==> src/rtl/seq_subtractor_64bit.sv <==
// seq_subtractor_64bit: chunk-serial D = A - B - Bin with borrow-out, one CHUNK slice per clock,
// valid/ready handshakes on both sides.
module seq_subtractor_64bit #(
    parameter int WIDTH = 64,
    parameter int CHUNK = 16
) (
    input  logic             clk,
    input  logic             rst_n,
    input  logic             in_valid,
    output logic             in_ready,
    input  logic [WIDTH-1:0] A,
    input  logic [WIDTH-1:0] B,
    input  logic             Bin,
    output logic             out_valid,
    input  logic             out_ready,
    output logic [WIDTH-1:0] D,
    output logic             B_Out
);
    localparam int NCHUNK = WIDTH / CHUNK;
    localparam int CW = (NCHUNK > 1) ? $clog2(NCHUNK) : 1;
    typedef enum logic [1:0] {IDLE, CALC, DONE} state_t;
    state_t           state_q, state_d;
    logic [CW-1:0]    cnt_q, cnt_d;
    logic [WIDTH-1:0] a_q, a_d, b_q, b_d, d_q, d_d;
    logic             brw_q, brw_d, bout_q, bout_d;
    logic [CHUNK:0]   diff;
    logic             last;
    // One extra bit on the slice difference captures the chunk borrow.
    assign diff = {1'b0, a_q[cnt_q*CHUNK +: CHUNK]} - {1'b0, b_q[cnt_q*CHUNK +: CHUNK]}
                - {{CHUNK{1'b0}}, brw_q};
    assign last = (cnt_q == CW'(NCHUNK - 1));
    assign in_ready  = (state_q == IDLE);
    assign out_valid = (state_q == DONE);
    assign D     = d_q;
    assign B_Out = bout_q;
    always_comb begin
        state_d = state_q;
        cnt_d   = cnt_q;
        a_d     = a_q;
        b_d     = b_q;
        brw_d   = brw_q;
        d_d     = d_q;
        bout_d  = bout_q;
        case (state_q)
            IDLE: if (in_valid) begin
                a_d     = A;
                b_d     = B;
                brw_d   = Bin;
                cnt_d   = '0;
                state_d = CALC;
            end
            CALC: begin
                d_d[cnt_q*CHUNK +: CHUNK] = diff[CHUNK-1:0];
                brw_d = diff[CHUNK];
                cnt_d = cnt_q + 1'b1;
                if (last) begin
                    bout_d  = diff[CHUNK];
                    state_d = DONE;
                end
            end
            DONE: state_d = out_ready ? IDLE : DONE;
            default: state_d = IDLE;
        endcase
    end
    always_ff @(posedge clk or negedge rst_n) begin
        if (!rst_n) begin
            state_q <= IDLE;
            cnt_q   <= '0;
            a_q     <= '0;
            b_q     <= '0;
            d_q     <= '0;
            brw_q   <= 1'b0;
            bout_q  <= 1'b0;
        end else begin
            state_q <= state_d;
            cnt_q   <= cnt_d;
            a_q     <= a_d;
            b_q     <= b_d;
            d_q     <= d_d;
            brw_q   <= brw_d;
            bout_q  <= bout_d;
        end
    end
endmodule

==> config.mk <==
export PLATFORM = asap7
export DESIGN_NAME = seq_subtractor_64bit
export DESIGN_NICKNAME = d
export VERILOG_FILES = /design/src/rtl/seq_subtractor_64bit.sv
export SDC_FILE = /design/constraint.sdc
export NUM_CORES = 1
export LEC_CHECK = 0
export CORE_UTILIZATION = 35
export CORNER = TC
export DETAILED_ROUTE_END_ITERATION = 10
export DONT_BUFFER_PORTS = 1
export GPL_TIMING_DRIVEN = 0
export HOLD_SLACK_MARGIN = 15.0
export PLACE_DENSITY_LB_ADDON = 0.08
export SLEW_MARGIN = 10
export SYNTH_ARGS = -nofsm -noshare
export SYNTH_HDL_FRONTEND = slang
export SYNTH_SLANG_ARGS = --single-unit
==> constraint.sdc <==
# times in ps, capacitances in fF
create_clock -name clk -period 956 [get_ports clk]
set_input_delay 191.2 -clock clk [delete_from_list [all_inputs] [get_ports clk]]
set_output_delay 191.2 -clock clk [all_outputs]
set_load 2 [all_outputs]
==> summary.txt, run 1 <==
Run status
  • Status: finished, violations left
  • Failing checks: slew limit

Timing
  • Max Slew Vio Count: 8
  • Max Clock Skew: 11.8 ps
  • Least-Margin Pin Slew: 322 ps
  • Slew HR: -0.00520
  • Post-route minimum period: 668 ps
  • Final cycle utilization of the critical path: 0.699
  • F_max: 1500 MHz
  • WHS: 64.2 ps
  • RSZ-0062 raised after global routing: false
  • Hold Vio Cnt, Final: 0
  • Setup TNS: 0 ps
  • # setup viols final: 0

Yosys
  • Register area share after synthesis: 0.457
  • Synth Flop Type: DFFASRHQNx1
  • Synth top area cells: DFFASRHQNx1 (46%), AO21x1 (8.1%), NOR2x1 (8.0%)
  • Count of cell types in the netlist: 47
  • Yosys top cell by area: DFFASRHQNx1
  • Top-count cell post-synth: DFFASRHQNx1
  • Synth Area per Inst: 0.147 µm²
  • Post-synth top area share: 0.457
  • Post-Synthesis Cells: 1121
  • Leading cell types by count after synthesis: DFFASRHQNx1 (198), AO21x1 (153), NOR2x1 (150), INVx1 (110), NAND2x1 (99)
  • Async set-reset flop share out of synthesis: 1.00
  • Syn Std Cell Area: 164 µm²
  • Syn. warnings: 1
  • Flops & latches, synth: 198

Layout
  • Multi-input gate area: 78.4 µm²
  • Layout area overhead: 13.0%
  • Finished Cell Area: 186 µm²
  • FF/Latch Area: 75.1 µm²
  • Final core occ: 0.403
  • Ant diodes: 0
  • Post-layout nets: 1474
  • Share of cells above drive strength 1: 0.272
  • Final-layout fill cell count: 2389

Routing
  • DR WL M4: 344 µm
  • Routed vias: 11000
  • WL final: 4520 µm
  • M3 Wirelength: 2140 µm
  • Final ANT Viol Nets: 0
  • M2 wire length: 1800 µm
  • DRT iter0 DRCs: 216
  • Vias per cell: 7.26
  • DR WL/cell: 2.99 µm
  • DRT Pass-1 Iters: 4
  • Top Metal Used: M5
  • DRC viols: 0

Clocking
  • Cts hold-fix bufs: 0
  • Number of setup buffers added after CTS: 0
  • Clk buf depth: 2
  • Root buffer cell: BUFx8
  • CTS buffer count: 17
  • Clock sinks: 198
  • Clock slew at reported path FFs: 15 ps
  • TritonCTS clock tree: done
  • Post-cts resize count: 0
  • H-tree levels: 4
  • Worst-Skew Late Latency: 88 ps

Placed design
  • Gpl congestion: 0.595
  • Cell Area, Placed: 178 µm²
  • Buffers on Ports: 0
  • Detailed placer's ending HPWL: 3470 µm

Worst setup path
  • Worst EP arrival: 732 ps
  • Startpoint types: flip-flop
  • CP required: 1020 ps
  • CP Class: reg2reg
  • CP max FO: 10
  • Endpoint type of the worst setup path: flip-flop

Floorplanning
  • Top-level port count: 200
  • DIE WIDTH: 23.7 µm
  • Initial core utilization: 0.357
  • CORE AREA: 461 µm²
  • Full die area: 560 µm²
  • Die Y: 23.7 µm
  • Row cnt: 79

Global route
  • Largest net degree at the start of global routing: 199
  • First-pass GRT wire length: 6460 µm
  • Remaining Overflow, GRT: 0
  • Number of global-route vias before repair: 9950
  • Global Route Usage Sum: 0.0981

Worst hold path
  • Hold Path Class: reg2reg

Run
  • Maxcap violations: 0
-- through the flow --
| step | worst slack (ps) | cells |
|---|---|---|
| floorplan | 383 | 1318 |
| global placement | 294 | 1476 |
| detailed placement | 297 | 1476 |
| CTS | 288 | 1507 |
| global route | 270 | 1509 |
| finish | 288 | 1509 |
-- layout make-up --
| class | count | share of cell area |
|---|---|---|
| buffer | 71 | 0.0320 |
| inverter | 112 | 0.0267 |
| sequential | 198 | 0.404 |
| multi-input combinational | 739 | 0.422 |
| clock buffer | 19 | 0.0306 |
| timing repair buffer | 2 | 0.00471 |
| tie | 198 | 0.0466 |
| tap | 158 | 0.0248 |
| clock inverter | 12 | 0.00840 |
-- critical path, stage by stage, from the launching register on --
cell and delay [ps]:
DFFASRHQNx1 78, BUFx4f 37, BUFx3 33, BUFx2 43, BUFx2 44, AND2x2 29
AO21x1 24, OR2x2 24, OA21x2 20, FAx1 25, INVx1 25, FAx1 41
INVx1 24, AOI21x1 25, AND4x1 43, OAI21x1 15, AND2x2 24, AO21x1 22
XOR2x2 39, OA21x2 24
-- flip-flops by register name, summed over array words and instances (netlist names) --
signal   cells
b_q         64
a_q         64
brw_q        1
cnt_q        2
state_q      2
B_Out        1
D           64
-- metal layers --
| metal | track usage | vias up |
|---|---|---|
| M7 | 0 | - |
| M6 | 0 | 0 |
| M5 | 0.0383 | 0 |
| M4 | 0.0402 | 146 |
| M3 | 0.190 | 525 |
| M2 | 0.215 | 6331 |
| M1 | - | 3949 |
-- worst paths after layout --
kind | from | end | slack [ps] | cells after the start
setup / recovery | cnt_q[0]$_DFFE_PN0P_ | D[10]$_DFFE_PN0P_ | 288 | 19
min in group asynchronous | rst_n | D[18]$_DFFE_PN0P_ | 81 | 0
max in group asynchronous | rst_n | a_q[27]$_DFFE_PN0P_ | 744 | 1
setup reg to reg | cnt_q[0]$_DFFE_PN0P_ | D[10]$_DFFE_PN0P_ | 288 | 19
hold / removal | state_q[0]$_DFFE_PN0P_ | cnt_q[1]$_DFFE_PN0P_ | 64 | 1
hold reg to reg | state_q[0]$_DFFE_PN0P_ | cnt_q[1]$_DFFE_PN0P_ | 64 | 1
-- cell families after synthesis --
logic type,count (synthesis),synth area share
AOI/OAI and AO/OA,351,0.253
xor gates and xnor gates,27,0.0263
adders and majority gates,10,0.00887
buffers and inverters,183,0.0663
DFF,198,0.457
other,1,0.000266
and+or+nand+nor,351,0.189
-- cells in the final DEF, fill, tap and decap left out, drive strengths merged, types with 6 or more instances in the layout --
cell type	count
OA211	47
AND2	59
INV	122
NAND2	99
AOI211	18
AO21	154
XOR2	6
DFFASRHQN	198
XNOR2	21
OR3	14
OA21	65
TIEHI	198
AO211	32
OR2	11
AND3	9
OAI21	9
BUF	92
MAJ	8
NOR2	150
Power of run 1 is left out: the tool's default activity adds up to more than one toggle a clock period on the data nets, which glitch-free logic cannot reach.
==> run 2, diff against run 1 <==
Clock period 956 ps to 610 ps, I/O delays scaled along.
==> run 2 against run 1 <==
Effect of this change:
- final area about the same
- largest cell class unchanged
- setup slack got worse by 270 ps
- the run now ends clean
- highest routed layer unchanged
- sequential share of layout area hardly changed
==> summary.txt, run 2 (synthesized netlist as in run 1, its figures left out) <==
Routing
  • DR WL/cell: 2.98 µm (-0.33%)
  • DRT iter0 DRCs: 225 (+4.2%)
  • DRC viols: 0 (unchanged)
  • Routed vias: 10900 (-0.72%)
  • WL final: 4500 µm (-0.33%)
  • Vias per cell: 7.20 (-0.72%)
  • Final ANT Viol Nets: 0 (unchanged)
  • DRT Pass-1 Iters: 4 (unchanged)

Global route
  • Largest net degree at the start of global routing: 191 (-4.0%)
  • GR Layer Usage M4: 0.0400 (-0.000138)
  • First-pass GRT wire length: 6450 µm (-0.14%)
  • Remaining Overflow, GRT: 0 (unchanged)
  • Number of global-route vias before repair: 9949 (-0.010%)
  • M3 Resource Use GR: 0.191 (+0.00100)
  • Global Route Usage Sum: 0.0978 (-0.000281)
  • M2 GRT Util: 0.214 (-0.00143)
  • Gr busiest metal: M2

Timing
  • Max Slew Vio Count: 0 (-8)
  • Slew HR: 0.0680 (+0.0732)
  • Max Clock Skew: 11.8 ps (+0.00230 ps)
  • RSZ-0062 raised after global routing: false
  • Final cycle utilization of the critical path: 0.972 (+0.274)
  • Post-route minimum period: 593 ps (-74.8 ps)
  • # setup viols final: 0 (unchanged)
  • F_max: 1690 MHz (+13%)
  • Hold Vio Cnt, Final: 0 (unchanged)
  • Least-Margin Pin Slew: 298 ps (-23.4 ps)
  • Setup ws final: 16.8 ps (-271 ps)

Layout
  • Commonest cells after routing, fill and taps aside: DFFASRHQNx1 (198), TIEHIx1 (198), AO21x1 (153)
  • Post-layout nets: 1474 (unchanged)
  • Final-layout fill cell count: 2391 (+0.084%)
  • Share of cells above drive strength 1: 0.272 (unchanged)
  • Ant diodes: 0 (unchanged)
  • Layout area overhead: 13.0% (about the same)

Run
  • Maxcap violations: 0 (unchanged)

Worst setup path
  • WP buf/inv: 4 (-2)
  • Reg2reg start: cnt_q[0]$_DFFE_PN0P_
  • CP required: 674 ps (-346 ps)
  • R2R setup slack: 17 ps (-271 ps)
  • CP max-delay cell: DFFASRHQNx1
  • CP max FO: 28 (+18)
  • CP Cell Sequence: BUFx4f, BUFx3, AND2x2, AO21x1, OR2x2, OA21x2, FAx1, INVx1, FAx1, INVx1, AOI21x1, AND4x1, OAI21x1, AND2x2, AO21x1, XOR2x2, OA21x2
  • Family with the most delay on the worst path: compound AO/OA/AOI/OAI gates
  • Endpoint type of the worst setup path: flip-flop
  • Startpoint types: flip-flop
  • R2R Path End: D[10]$_DFFE_PN0P_
  • CP Class: reg2reg
  • Worst EP arrival: 657 ps (-75 ps)
  • Reg2Reg Depth: 17 (-2)
  • Slowest stage delay, CP: 70 ps (-7 ps)

Floorplanning
  • Full die area: 560 µm² (unchanged)
  • Top-level port count: 200 (unchanged)
  • CORE AREA: 461 µm² (unchanged)
  • Die Y: 23.7 µm (unchanged)
  • Initial core utilization: 0.357 (unchanged)
  • DIE WIDTH: 23.7 µm (unchanged)
  • Row cnt: 79 (unchanged)

Clocking
  • Worst-Skew Late Latency: 88 ps (about the same)
  • Clock sinks: 198 (unchanged)
  • CTS buffer count: 17 (unchanged)
  • Post-cts resize count: 0 (unchanged)
  • Clk buf depth: 2 (unchanged)
  • Clock slew at reported path FFs: 15 ps (about the same)
  • TritonCTS clock tree: done
  • Root buffer cell: BUFx8
  • H-tree levels: 4 (unchanged)

Placed design
  • Detailed placer's ending HPWL: 3470 µm (unchanged)
  • Gpl congestion: 0.595 (unchanged)
  • Buffers on Ports: 0 (unchanged)
  • DP Worst Slack: -49.3 ps (-346 ps)

Run status
  • Status: complete, no violations

Worst hold path
  • Hold Path Class: in2async
-- run 2: worst register-to-register path, delay by kind of cell (launching register included) --
family | cells | stage delay [ps]
buffers and inverters | 4 | 128
XOR/XNOR | 1 | 39
adder cells (fa/ha/maj) | 2 | 66
AO/OA/AOI/OAI | 6 | 132
AND/OR/NAND/NOR | 4 | 138
flip-flops | 1 | 70
-- run 2: area by class of cell --
cell class                      instances  area, µm²  area share
Multi-Input combinational cell        739       78.4       0.422
Sequential cell                       198       75.1       0.404
Tie cell                              198       8.66      0.0466
Buffer                                 68       5.73      0.0309
Clock buffer                           19       5.69      0.0306
Inverter                              112       4.96      0.0267
Tap cell                              158       4.61      0.0248
Clock inverter                         12       1.56     0.00840
Timing Repair Buffer                    5       1.11     0.00597
-- run 2: timing repair --
| action | in CTS | in global routing |
|---|---|---|
| gates cloned | 0 | 0 |
| setup endpoints to repair | 39 | 10 |
| hold buffers | 1 | 1 |
| hold endpoints to repair | 9 | 1 |
| setup buffers | 1 | 0 |
-- run 2: per-layer routing --
metal	vias up	routed length, µm	part of all wire
M1	3949	-	-
M2	6269	1810	0.40
M3	508	2150	0.48
M4	146	331	0.073
M5	0	221	0.049
M6	0	0	0
M7	-	0	0
-- run 2: how the worst max path moves through the flow --
stage                                    start  cells after the start  slack (ps)                end
after floorplan           cnt_q[0]$_DFFE_PN0P_                     19          37  D[10]$_DFFE_PN0P_
after global placement    cnt_q[0]$_DFFE_PN0P_                     19         -52  B_Out$_DFFE_PN0P_
after detailed placement  cnt_q[0]$_DFFE_PN0P_                     19         -49  B_Out$_DFFE_PN0P_
after CTS                 cnt_q[0]$_DFFE_PN0P_                     18          13  D[47]$_DFFE_PN0P_
after global routing      cnt_q[0]$_DFFE_PN0P_                     17           2  D[10]$_DFFE_PN0P_
final                     cnt_q[0]$_DFFE_PN0P_                     17          17  D[10]$_DFFE_PN0P_
-- run 2: stage by stage --
| step | util | instances | hold slack [ps] | cell area [µm²] | setup TNS (ps) |
|---|---|---|---|---|---|
| global placement | 0.385 | 1476 | 70.6 | 178 | -1266 |
| finish | 0.403 | 1509 | 24.3 | 186 | 0 |
| detailed placement | 0.385 | 1476 | 70.6 | 178 | -1173 |
| floorplan | - | 1318 | 65.6 | 173 | 0 |
| global route | 0.403 | 1509 | 18.1 | 186 | 0 |
| CTS | 0.401 | 1507 | 17.0 | 185 | 0 |
Power of run 2 is left out for the same reason.
